[src/rtl/branch_target_unit_if.sv]
// Request/response bundle for branch_target_unit: request side, flush,
// result side and the delivered-taken counter.
interface branch_target_unit_if #(
    parameter int XLEN  = 32,
    parameter int CNT_W = 16
);
    logic            in_valid;
    logic            in_ready;
    logic [3:0]      op;
    logic [XLEN-1:0] pc;
    logic [XLEN-1:0] imm;
    logic [XLEN-1:0] rs1_val;
    logic [XLEN-1:0] rs2_val;
    logic            flush;
    logic            out_valid;
    logic            out_ready;
    logic            out_taken;
    logic [XLEN-1:0] out_target;
    logic [XLEN-1:0] out_link;
    logic            out_misalign;
    logic [CNT_W-1:0] taken_count;

    modport master (
        output in_valid, op, pc, imm, rs1_val, rs2_val, flush, out_ready,
        input  in_ready, out_valid, out_taken, out_target, out_link, out_misalign, taken_count
    );

    modport slave (
        input  in_valid, op, pc, imm, rs1_val, rs2_val, flush, out_ready,
        output in_ready, out_valid, out_taken, out_target, out_link, out_misalign, taken_count
    );
endinterface

[src/rtl/branch_target_unit.sv]
// Branch/jump resolve unit: one-deep output register, latency 1, full throughput.
// Optional BTU_MISALIGN_EN adds a registered misaligned-target flag.
module branch_target_unit #(
    parameter int XLEN      = 32,
    parameter int IMM_SHIFT = 1,
    parameter int CNT_W     = 16
) (
    input logic             clk,
    input logic             rst_n,
    branch_target_unit_if.slave bus
);
    typedef enum logic [3:0] {
        OP_BEQ  = 4'd0,
        OP_BNE  = 4'd1,
        OP_BLT  = 4'd4,
        OP_BGE  = 4'd5,
        OP_BLTU = 4'd6,
        OP_BGEU = 4'd7,
        OP_JAL  = 4'd8,
        OP_JALR = 4'd9
    } op_e;

    typedef struct packed {
        logic            taken;
        logic [XLEN-1:0] target;
        logic [XLEN-1:0] link;
    } resp_t;

    resp_t            resp_d, resp_q;
    logic             valid_q;
    logic             accept;
    logic [CNT_W-1:0] cnt_q;
    logic [XLEN-1:0]  br_target;
    logic [XLEN-1:0]  jalr_sum;

    assign bus.in_ready = !valid_q || bus.out_ready;
    assign accept       = bus.in_valid && bus.in_ready && !bus.flush;
    assign br_target    = bus.pc + (bus.imm << IMM_SHIFT);
    assign jalr_sum     = bus.rs1_val + bus.imm;

    always_comb begin
        resp_d        = '0;
        resp_d.link   = bus.pc + XLEN'(4);
        resp_d.target = resp_d.link;
        case (bus.op)
            OP_BEQ:           resp_d.taken = (bus.rs1_val == bus.rs2_val);
            OP_BNE:           resp_d.taken = (bus.rs1_val != bus.rs2_val);
            OP_BLT:           resp_d.taken = ($signed(bus.rs1_val) <  $signed(bus.rs2_val));
            OP_BGE:           resp_d.taken = ($signed(bus.rs1_val) >= $signed(bus.rs2_val));
            OP_BLTU:          resp_d.taken = (bus.rs1_val <  bus.rs2_val);
            OP_BGEU:          resp_d.taken = (bus.rs1_val >= bus.rs2_val);
            OP_JAL, OP_JALR:  resp_d.taken = 1'b1;
            default:          resp_d.taken = 1'b0;
        endcase
        if (resp_d.taken)
            resp_d.target = (bus.op == OP_JALR) ? {jalr_sum[XLEN-1:1], 1'b0} : br_target;
    end

    // Flush wins over both consumption and capture; a same-cycle consume+accept just overwrites.
    always_ff @(posedge clk) begin
        if (!rst_n) begin
            valid_q <= 1'b0;
            resp_q  <= '0;
            cnt_q   <= '0;
        end else begin
            if (bus.flush)
                valid_q <= 1'b0;
            else if (accept) begin
                valid_q <= 1'b1;
                resp_q  <= resp_d;
            end else if (bus.out_ready)
                valid_q <= 1'b0;

            if (valid_q && bus.out_ready && resp_q.taken && !bus.flush && cnt_q != {CNT_W{1'b1}})
                cnt_q <= cnt_q + CNT_W'(1);
        end
    end

`ifdef BTU_MISALIGN_EN
    logic misalign_q;

    always_ff @(posedge clk) begin
        if (!rst_n)
            misalign_q <= 1'b0;
        else if (!bus.flush && accept)
            misalign_q <= resp_d.taken && (resp_d.target[1:0] != 2'b00);
    end

    assign bus.out_misalign = misalign_q;
`else
    assign bus.out_misalign = 1'b0;
`endif

    assign bus.out_valid   = valid_q;
    assign bus.out_taken   = resp_q.taken;
    assign bus.out_target  = resp_q.target;
    assign bus.out_link    = resp_q.link;
    assign bus.taken_count = cnt_q;
endmodule

[src/flat_wrapper.sv]
// flat-port wrapper written by rule: the top's interface ports become plain ports
module branch_target_unit_flat 
#(
    parameter int XLEN      = 32,
    parameter int IMM_SHIFT = 1,
    parameter int CNT_W     = 16
)
  (clk, rst_n, bus_in_valid, bus_op, bus_pc, bus_imm, bus_rs1_val, bus_rs2_val, bus_flush, bus_out_ready, bus_in_ready, bus_out_valid, bus_out_taken, bus_out_target, bus_out_link, bus_out_misalign, bus_taken_count);
  branch_target_unit_if #(.XLEN(XLEN), .CNT_W(CNT_W)) bus_i ();
  input logic clk;
  input logic rst_n;
  input wire logic [$bits(bus_i.in_valid)-1:0] bus_in_valid;
  input wire logic [$bits(bus_i.op)-1:0] bus_op;
  input wire logic [$bits(bus_i.pc)-1:0] bus_pc;
  input wire logic [$bits(bus_i.imm)-1:0] bus_imm;
  input wire logic [$bits(bus_i.rs1_val)-1:0] bus_rs1_val;
  input wire logic [$bits(bus_i.rs2_val)-1:0] bus_rs2_val;
  input wire logic [$bits(bus_i.flush)-1:0] bus_flush;
  input wire logic [$bits(bus_i.out_ready)-1:0] bus_out_ready;
  output wire logic [$bits(bus_i.in_ready)-1:0] bus_in_ready;
  output wire logic [$bits(bus_i.out_valid)-1:0] bus_out_valid;
  output wire logic [$bits(bus_i.out_taken)-1:0] bus_out_taken;
  output wire logic [$bits(bus_i.out_target)-1:0] bus_out_target;
  output wire logic [$bits(bus_i.out_link)-1:0] bus_out_link;
  output wire logic [$bits(bus_i.out_misalign)-1:0] bus_out_misalign;
  output wire logic [$bits(bus_i.taken_count)-1:0] bus_taken_count;
  assign bus_i.in_valid = bus_in_valid;
  assign bus_i.op = bus_op;
  assign bus_i.pc = bus_pc;
  assign bus_i.imm = bus_imm;
  assign bus_i.rs1_val = bus_rs1_val;
  assign bus_i.rs2_val = bus_rs2_val;
  assign bus_i.flush = bus_flush;
  assign bus_i.out_ready = bus_out_ready;
  assign bus_in_ready = bus_i.in_ready;
  assign bus_out_valid = bus_i.out_valid;
  assign bus_out_taken = bus_i.out_taken;
  assign bus_out_target = bus_i.out_target;
  assign bus_out_link = bus_i.out_link;
  assign bus_out_misalign = bus_i.out_misalign;
  assign bus_taken_count = bus_i.taken_count;
  branch_target_unit #(.XLEN(XLEN), .IMM_SHIFT(IMM_SHIFT), .CNT_W(CNT_W)) u_core (.clk(clk), .rst_n(rst_n), .bus(bus_i));
endmodule
[config.mk]
export PLATFORM = ihp-sg13g2
export DESIGN_NAME = branch_target_unit_flat
export DESIGN_NICKNAME = d
export VERILOG_FILES = /design/src/rtl/branch_target_unit_if.sv /design/src/rtl/branch_target_unit.sv /design/src/flat_wrapper.sv
export SDC_FILE = /design/constraint.sdc
export NUM_CORES = 1
export LEC_CHECK = 0
export ABC_AREA = 1
export BUFFER_PORTS_ARGS = -buffer_cell sg13g2_buf_2
export CAP_MARGIN = 25
export CORE_UTILIZATION = 45
export CTS_BUF_LIST = sg13g2_buf_2
export CTS_CLUSTER_SIZE = 6
export DETAILED_ROUTE_END_ITERATION = 16
export HOLD_SLACK_MARGIN = 0.08
export PLACE_DENSITY = 0.71
export SYNTH_ARGS = -nofsm -noshare
export SYNTH_HDL_FRONTEND = slang
export SYNTH_SLANG_ARGS = --single-unit
[constraint.sdc]
create_clock -name clk -period 3.6 [get_ports clk]
set_input_delay 0.72 -clock clk [delete_from_list [all_inputs] [get_ports clk]]
set_output_delay 0.72 -clock clk [all_outputs]
set_load 0.01 [all_outputs]
## Word-level counts from Yosys, hierarchy flattened

Cells that the tools add are included.
Widths: inputs -> output; s select.

| operators by class | value |
|---|---|
| $add $sub $neg | 4 |
| multipliers | 0 |
| divide/modulo/power cells | 0 |
| magnitude comparators | 4 |
| equal/unequal tests | 10 |
| shift-type cells | 0 |
| mux-type cells | 5 |
| bitwise gates (word level) | 2 |
| reduce and logical (&&, ||, !) cells | 14 |

Operators by type and width:

| operator | number |
|---|---|
| $add 32x32->32 | 2 |
| $ge 32x32->1 | 2 |
| $lt 32x32->1 | 2 |
| $mux 32 | 2 |
| $add 32x3->32 const B | 1 |
| $eq 32x32->1 | 1 |
| $ne 32x32->1 | 1 |
| $add 16x1->16 const B | 1 |
| $eq 4x3->1 const B | 4 |
| $ne 16x16->1 const B | 1 |
| $eq 4x4->1 const B | 2 |
| $pmux 1 s7 | 1 |
| $logic_and 1x1->1 | 6 |
| $eq 4x1->1 const B | 1 |
| $logic_not 4->1 | 1 |
| $reduce_or 2->1 | 2 |
| $logic_not 1->1 | 2 |
| $mux 1 | 2 |
| $not 1->1 | 2 |
| $reduce_and 2->1 | 1 |
| $reduce_bool 2->1 | 1 |
| $logic_or 1x1->1 | 1 |

| storage, ports and cells | value |
|---|---|
| bits in registers | 82 |
| bits in latches | 0 |
| bits in writable memories | 0 |
| ROM bits | 0 |
| input bits | 137 |
| output and inout port bits | 84 |
| logic and storage cells | 44 |
| memories kept | 0 |

## Depth between registers and ports, before layout

Gate-level depths: netlist of the first run.

| depth | value |
|---|---|
| depth after elaboration | 5 |
| mapped depth | 38 |

## Worst setup path before layout of the first run

No wires, ideal clock.

| timing | value |
|---|---|
| kind | input to register |
| from | in bus_pc[4] |
| to | reg u_core.resp_q (netlist bit u_core.bus.out_target[31]) |
| data arrival time | 3.230 ns |
| data required time | 3.476 ns |
| path slack | 0.246 ns |
| stages on the path | 38 |
| path buffers | 0 |
| cell sequence | inv_1 -> nor3_2 -> nand2_2 -> nor2_2 -> inv_2 -> nor2_2 -> inv_2 -> nor3_2 -> nand2_2 -> nor2_2 -> inv_2 -> nor2_2 -> inv_2 -> nor2_2 -> and2_2 -> nand2_2 -> nor2_2 -> inv_2 -> [2 not listed] -> nor2_2 -> and2_2 -> nand2_2 -> nor2_2 -> inv_2 -> nor2_2 -> inv_2 -> nor3_2 -> nand2_2 -> nor2_2 -> inv_2 -> nor2_2 -> and2_2 -> nand2_2 -> xor2_1 -> a21oi_2 -> nand2_2 -> a21oi_2 |

| on the way | value |
|---|---|
| word-level cells in the longest chain between the ends | 3 |
| elaborated cells between the ends (all ways) | 4 |
| classes of those cells | 2 x add/sub; 2 x mux |

RTL lines:

| item | RTL line | source |
|---|---|---|
| from (decl) | flat_wrapper.sv:14 | `input wire logic [$bits(bus_i.pc)-1:0] bus_pc;` |
| $add 32x32->32 | branch_target_unit.sv:38 | `assign br_target = bus.pc + (bus.imm << IMM_SHIFT);` |
| $mux 32 | branch_target_unit.sv:56 | `resp_d.target = (bus.op == OP_JALR) ? {jalr_sum[XLEN-1:1], 1'b0} : br_target;` |
| $mux 32 (*) | branch_target_unit.sv:55 | `if (resp_d.taken)` |
| to (signal assigned) | branch_target_unit.sv:70 | `resp_q <= resp_d;` |
| to (decl) | branch_target_unit.sv:29 | `resp_t resp_d, resp_q;` |

Every way passes the cells marked *; elsewhere a longest branch is shown, timed or not.
A chain may end at the register's enable or synchronous reset.

## Worst setup path after layout of the first run

| timing | value |
|---|---|
| from | in bus_pc[3] |
| to | reg u_core.resp_q (netlist bit u_core.bus.out_target[30]) |

Same word-level chain as after synthesis.

==> flow_summary.toml, run 1 <==
[die]
die_area_mm2 = 0.0455
core_mm2 = 0.0309
pin_count = 221
die_x_um = 213
start_util_pct = 46.3
die_h_um = 213
num_rows = 46
nWellTaps = 0

[cts]
clk_pin_slew_ns = 0.07
cts_made_buffers = 17
clock_path_buffers = 2
root_buffer = "buf_2"
cts-htree-levels = 4
postCtsHoldBufs = 0
insertion_delay_ns = 0.34
cts_tree = "done"
clock_sinks = 82

[worst_setup_path]
worstReg2RegStart = "u_core.bus.taken_count[1]"
cp-start-kind = "input pin"
crit_top_cell = "nor2_2"
crit_arrival_ns = 3.50
reg2reg_slack_ns = 1.52
worstPathMaxFanout = 4
worstSetupPathType = "in2reg"
r2r_cells = 16
r2r_end = "u_core.bus.taken_count[2]"
max_stage_delay_ns = 0.16
startpoint = "bus_pc[3]"
endpoint_kind = "flop"
cp.required_ns = 3.81
cp_slowest_cell = "nand3b_1"

[global_route]
grt_max_degree = 17
overflow = 0
antenna_found_initial = 0
grt_use_total_pct = 10.4
grt_pass1_wl_mm = 55.5
grt_pass1_vias = 8978

[logic_synthesis]
synth.area.top_cells = "dfrbpq_1 (28%), nand2_1 (15%), a21oi_1 (9.9%)"
synth_commonest_cells = "nand2_1 (303), inv_1 (216), a21oi_1 (156)"
synthDistinctLibCells = 32
avgSynthCellArea_um2 = 10.6
yosysMostFrequentCell = "nand2_1"
yosys_register_bits = 82
ys_warn_count = 1
synth_top_area_share_pct = 28.1
postSynthCellCount = 1350
yosysSeqAreaShare_pct = 28.1
netlist_area_mm2 = 0.0143
synth_top_area_cell = "dfrbpq_1"
synth_flop_cell = "dfrbpq_1"

[finish]
multiInputGateArea_mm2 = 0.00877
antenna_cells = 0
register_area_mm2 = 0.00402
design_area_mm2 = 0.0173
nFillCells = 1984
area_growth_pct = 21.2
fin_nets = 1836
drive_above_1_share_pct = 16.3

[drt]
viasPerCell = 5.29
wl_metal3_mm = 17.2
final_antenna_net_count = 0
wl_metal2_mm = 18.4
route.detailed.drc = 0
firstDrtPassIters = 4
vias = 9049
drt_iter0_markers = 370
routed_wl_mm = 36.3
wl_per_cell_um = 21.2
wl_metal4_um = 661

[place]
place_area_mm2 = 0.0171
hpwl_mm = 31.3
place_ws_ns = -0.0272
gp_congestion = 0.548
portBuffers = 219

[sta]
whs_ns = 0.313
fin_skew_ns = 0.0142
max_freq_mhz = 304
finalHoldViolations = 0
finalSetupViolations = 0
drv_fanout = 1
period_minus_slack_ns = 3.29
layout_setup_ws_ns = 0.310
tightest_slew_ns = 0.344
fin_crit_sh_pct = 91.4
slew_headroom_pct = 86.3
maxSlewViolCount = 0

[run_status]
failed_checks = "max-fanout violations"
status = "finished with violations"

[hold_path]
hold_path_class = "reg2reg"
hold_start = "u_core.bus.out_target[3]"
worstHoldPathCells = 2
hold_path_end = "u_core.bus.out_target[3]"

[power_and_ir_drop]
peakVddDrop_uv = 10100
leakage_nw = 882
powerDensity_mw_per_mm2 = 125
power_mw = 2.17

[run]
maxCapViolCount = 0
cells in the final DEF (no fill, tap or decap), types with 2 or more instances in the layout:
cell type	count
a21o_1	3
a21oi_1	156
a21oi_2	2
a221oi_1	2
a22oi_1	20
and2_1	5
and2_2	3
and3_1	2
buf_1	64
buf_2	239
dfrbpq_1	82
inv_1	230
inv_2	9
nand2_1	301
nand2_2	11
nand2b_1	37
nand3_1	76
nand3b_1	17
nand4_1	6
nor2_1	151
nor2_2	12
nor2b_1	26
nor3_1	22
nor3_2	3
nor4_1	3
o21ai_1	94
or2_1	4
tiehi	82
xnor2_1	37
xor2_1	10
registers in the layout (all words and copies together) (netlist names):
| register | cells |
|---|---|
| u_core.bus.out_taken | 1 |
| u_core.bus.taken_count | 16 |
| u_core.bus.out_link | 32 |
| u_core.bus.out_target | 32 |
| u_core.bus.out_valid | 1 |
critical path, delay by kind of cell:
family	cells	cell delay (ns)
simple gates	26	2.17
compound gates	2	0.14
buf+inv	11	0.51
report_power, final:
part / switching, mW / internal [mW]
Combinational: 0.337 / 0.219
Clock: 0.217 / 0.104
Sequential: 0.0185 / 1.28
metal layers:
layer,vias to the layer above,global-route usage (%),share of wire (%)
Metal1,4967,-,-
Metal2,3917,24.4,51
Metal3,153,17.9,47
Metal5,-,0,0.24
Metal4,12,0.0874,1.8
worst max path at each step:
stage	end	slack, ns	depth (start not counted)
after floorplan	u_core.bus.out_target[31]	0.25	38
after global placement	u_core.bus.out_target[31]	0.06	39
after detailed placement	u_core.bus.out_target[30]	-0.03	36
after CTS	u_core.bus.out_target[30]	0.34	36
after global routing	u_core.bus.out_target[30]	-0.04	36
final	u_core.bus.out_target[30]	0.31	39
layout make-up:
| cell class | count | share of cell area, % |
|---|---|---|
| repair buffers | 286 | 14.3 |
| clock inverters | 14 | 0.439 |
| inverters | 225 | 7.16 |
| multi-input cells | 1004 | 50.6 |
| clock buffers | 17 | 0.889 |
| tie cells | 83 | 3.47 |
| flip-flops and latches | 82 | 23.2 |
per-stage QoR:
| step | setup TNS (ns) | utilization [%] | std cells |
|---|---|---|---|
| 6_report | 0 | 56.2 | 1711 |
| 4_1_cts | 0 | 56.0 | 1706 |
| 3_5_place_dp | -0.0433 | 55.3 | 1675 |
| 2_1_floorplan | 0 | - | 1431 |
| 3_3_place_gp | 0 | 55.3 | 1675 |
| 5_1_grt | -0.0454 | 56.2 | 1711 |
what timing repair did:
action / CTS / global route
resized for setup: 0 / 2
endpoints found under the setup margin: 0 / 4
setup buffers: 0 / 5
kinds of logic after synthesis:
family	count (synthesis)	synth area share, %
other	2	0.101
DFF	82	28.1
xor gates and xnor gates	47	4.77
AOI/OAI and AO/OA	277	18.0
and+or+nand+nor	680	38.4
buffers and inverters	262	10.6
Power figures use the tool's default switching activity.
==> run 2, diff against run 1 <==
--- a/config.mk
+++ b/config.mk
@@ -8,6 +8,7 @@
 export ABC_AREA = 1
 export BUFFER_PORTS_ARGS = -buffer_cell sg13g2_buf_2
 export CAP_MARGIN = 25
+export CORE_ASPECT_RATIO = 1.4
 export CORE_UTILIZATION = 45
 export CTS_BUF_LIST = sg13g2_buf_2
 export CTS_CLUSTER_SIZE = 6
==> constraint.sdc (replaced) <==
create_clock -name clk -period 3.6 [get_ports clk]
set_input_delay 0.72 -clock clk [delete_from_list [all_inputs] [get_ports clk]]
set_output_delay 0.72 -clock clk [all_outputs]
set_load 0.005 [all_outputs]
==> run 2 against run 1 <==
The flow still finishes with violations (max-fanout violations); sequential cell count unchanged; sequential share of layout area about the same; worst setup slack got worse by 0.037 ns; core utilization decreased by 0.65 points; critical path type unchanged; highest routed layer is now Metal4.
==> flow_summary.toml, run 2 (synthesis results as in run 1) <==
[run_status]
status = "finished with violations"
failed_checks = "max-fanout violations"

[finish]
antenna_cells = 0
utilization_pct = 55.5
final_common_cell = "nand2_1"
fin_nets = 1836
area_growth_pct = 21.1
design_area_mm2 = 0.0173
mostFrequentLayoutCells = "nand2_1 (303), buf_2 (237), inv_1 (230), a21oi_1 (156), nor2_1 (151)"
drive_above_1_share_pct = 16.1

[worst_setup_path]
cp.required_ns = 3.82
worstPathMaxFanout = 3
worstSetupPathType = "in2reg"
cp-start-kind = "input pin"
max_stage_delay_ns = 0.16
cp_slowest_cell = "o21ai_1"
crit_arrival_ns = 3.54
crit_top_cell = "nand2_1"
endpoint_kind = "flop"

[power_and_ir_drop]
leakage_nw = 904
powerDensity_mw_per_mm2 = 125
peakVddDrop_uv = 6520
power_mw = 2.17

[cts]
cts_setup_buffers = 0
cts_resized = 0
cts-htree-levels = 4
cts_made_buffers = 17
clock_sinks = 82
postCtsHoldBufs = 0
clk_pin_slew_ns = 0.07
root_buffer = "buf_2"
cts_tree = "done"
insertion_delay_ns = 0.35
clock_path_buffers = 2

[drt]
route.detailed.drc = 0
wl_metal4_mm = 1.02
drt_iter0_markers = 412
wl_per_cell_um = 21.1
firstDrtPassIters = 5
final_antenna_net_count = 0
wl_metal2_mm = 19.1
vias = 9026
viasPerCell = 5.28
routed_wl_mm = 36.1
wl_metal3_mm = 16.0

[global_route]
grt_use_total_pct = 10.4
grt_pass1_vias = 8920
overflow = 0
antenna_found_initial = 0
grt_pass1_wl_mm = 55.8
grt_max_degree = 17

[sta]
tightest_slew_ns = 0.326
fin_skew_ns = 0.0148
period_minus_slack_ns = 3.33
fin_setup_tns_ns = 0
slew_headroom_pct = 87.0
maxSlewViolCount = 0
layout_setup_ws_ns = 0.272
max_freq_mhz = 301
fin_crit_sh_pct = 92.4
drv_fanout = 1
rsz0062_at_grt = "false"
finalSetupViolations = 0
finalHoldViolations = 0

[die]
num_rows = 55
start_util_pct = 45.8
core_mm2 = 0.0312
die_area_mm2 = 0.0457
nWellTaps = 0
die_h_um = 246
pin_count = 221
die_x_um = 186

[place]
gp_congestion = 0.536
hpwl_mm = 31.3
place_ws_ns = -0.0683
place_area_mm2 = 0.0171
portBuffers = 219

[hold_path]
hold_path_class = "reg2reg"

[run]
maxCapViolCount = 0
==> run 2: cell count changes in the layout (fill, tap and decap cells not counted) <==
cell / before / now
buf_2: 239 / 237
buf_4: 0 / 1
buf_1: 64 / 65
nand2_2: 11 / 9
nand2_1: 301 / 303
==> run 2: path summary, 6_finish.rpt <==
path / startpoint / to / slack, ns / cells past startpoint
max: bus_imm[0] / u_core.bus.out_target[30] / 0.27 / 36
min: u_core.bus.taken_count[14] / u_core.bus.taken_count[14] / 0.32 / 2
max reg2reg: u_core.bus.taken_count[0] / u_core.bus.taken_count[7] / 1.53 / 16
min reg2reg: u_core.bus.taken_count[14] / u_core.bus.taken_count[14] / 0.32 / 2
==> run 2: worst max-delay path: cells and delay by family <==
kind / cells / cell delay (ns)
xor+xnor: 1 / 0.06
buf+inv: 1 / 0.07
simple gates: 32 / 2.44
compound gates: 2 / 0.24
==> run 2: cell type report <==
class | instances | area [um2]
timing repair buffer | 286 | 2480
clock inverter | 14 | 76.2
clock buffer | 17 | 154
fill | 2013 | 13900
multi-input combinational | 1004 | 8760
inverter | 225 | 1240
sequential | 82 | 4020
tie | 83 | 602
==> run 2: layer usage <==
layer | GRT usage, % | vias up | part of all wire [%]
Metal1 | - | 4960 | -
Metal2 | 25.6 | 3926 | 53
Metal3 | 16.6 | 140 | 44
Metal4 | 0.247 | 0 | 2.8
Metal5 | 0 | - | 0
==> run 2: power breakdown <==
part / internal (mW) / switching [mW] / total, mW
Combinational: 0.218 / 0.329 / 0.547
Clock: 0.104 / 0.223 / 0.328
Sequential: 1.27 / 0.0170 / 1.29
==> run 2: stage by stage <==
stage          instances  hold slack (ns)
3_5_place_dp        1676            0.294
3_3_place_gp        1676            0.294
6_report            1711            0.317
2_1_floorplan       1431            0.287
5_1_grt             1711            0.343
4_1_cts             1707            0.317
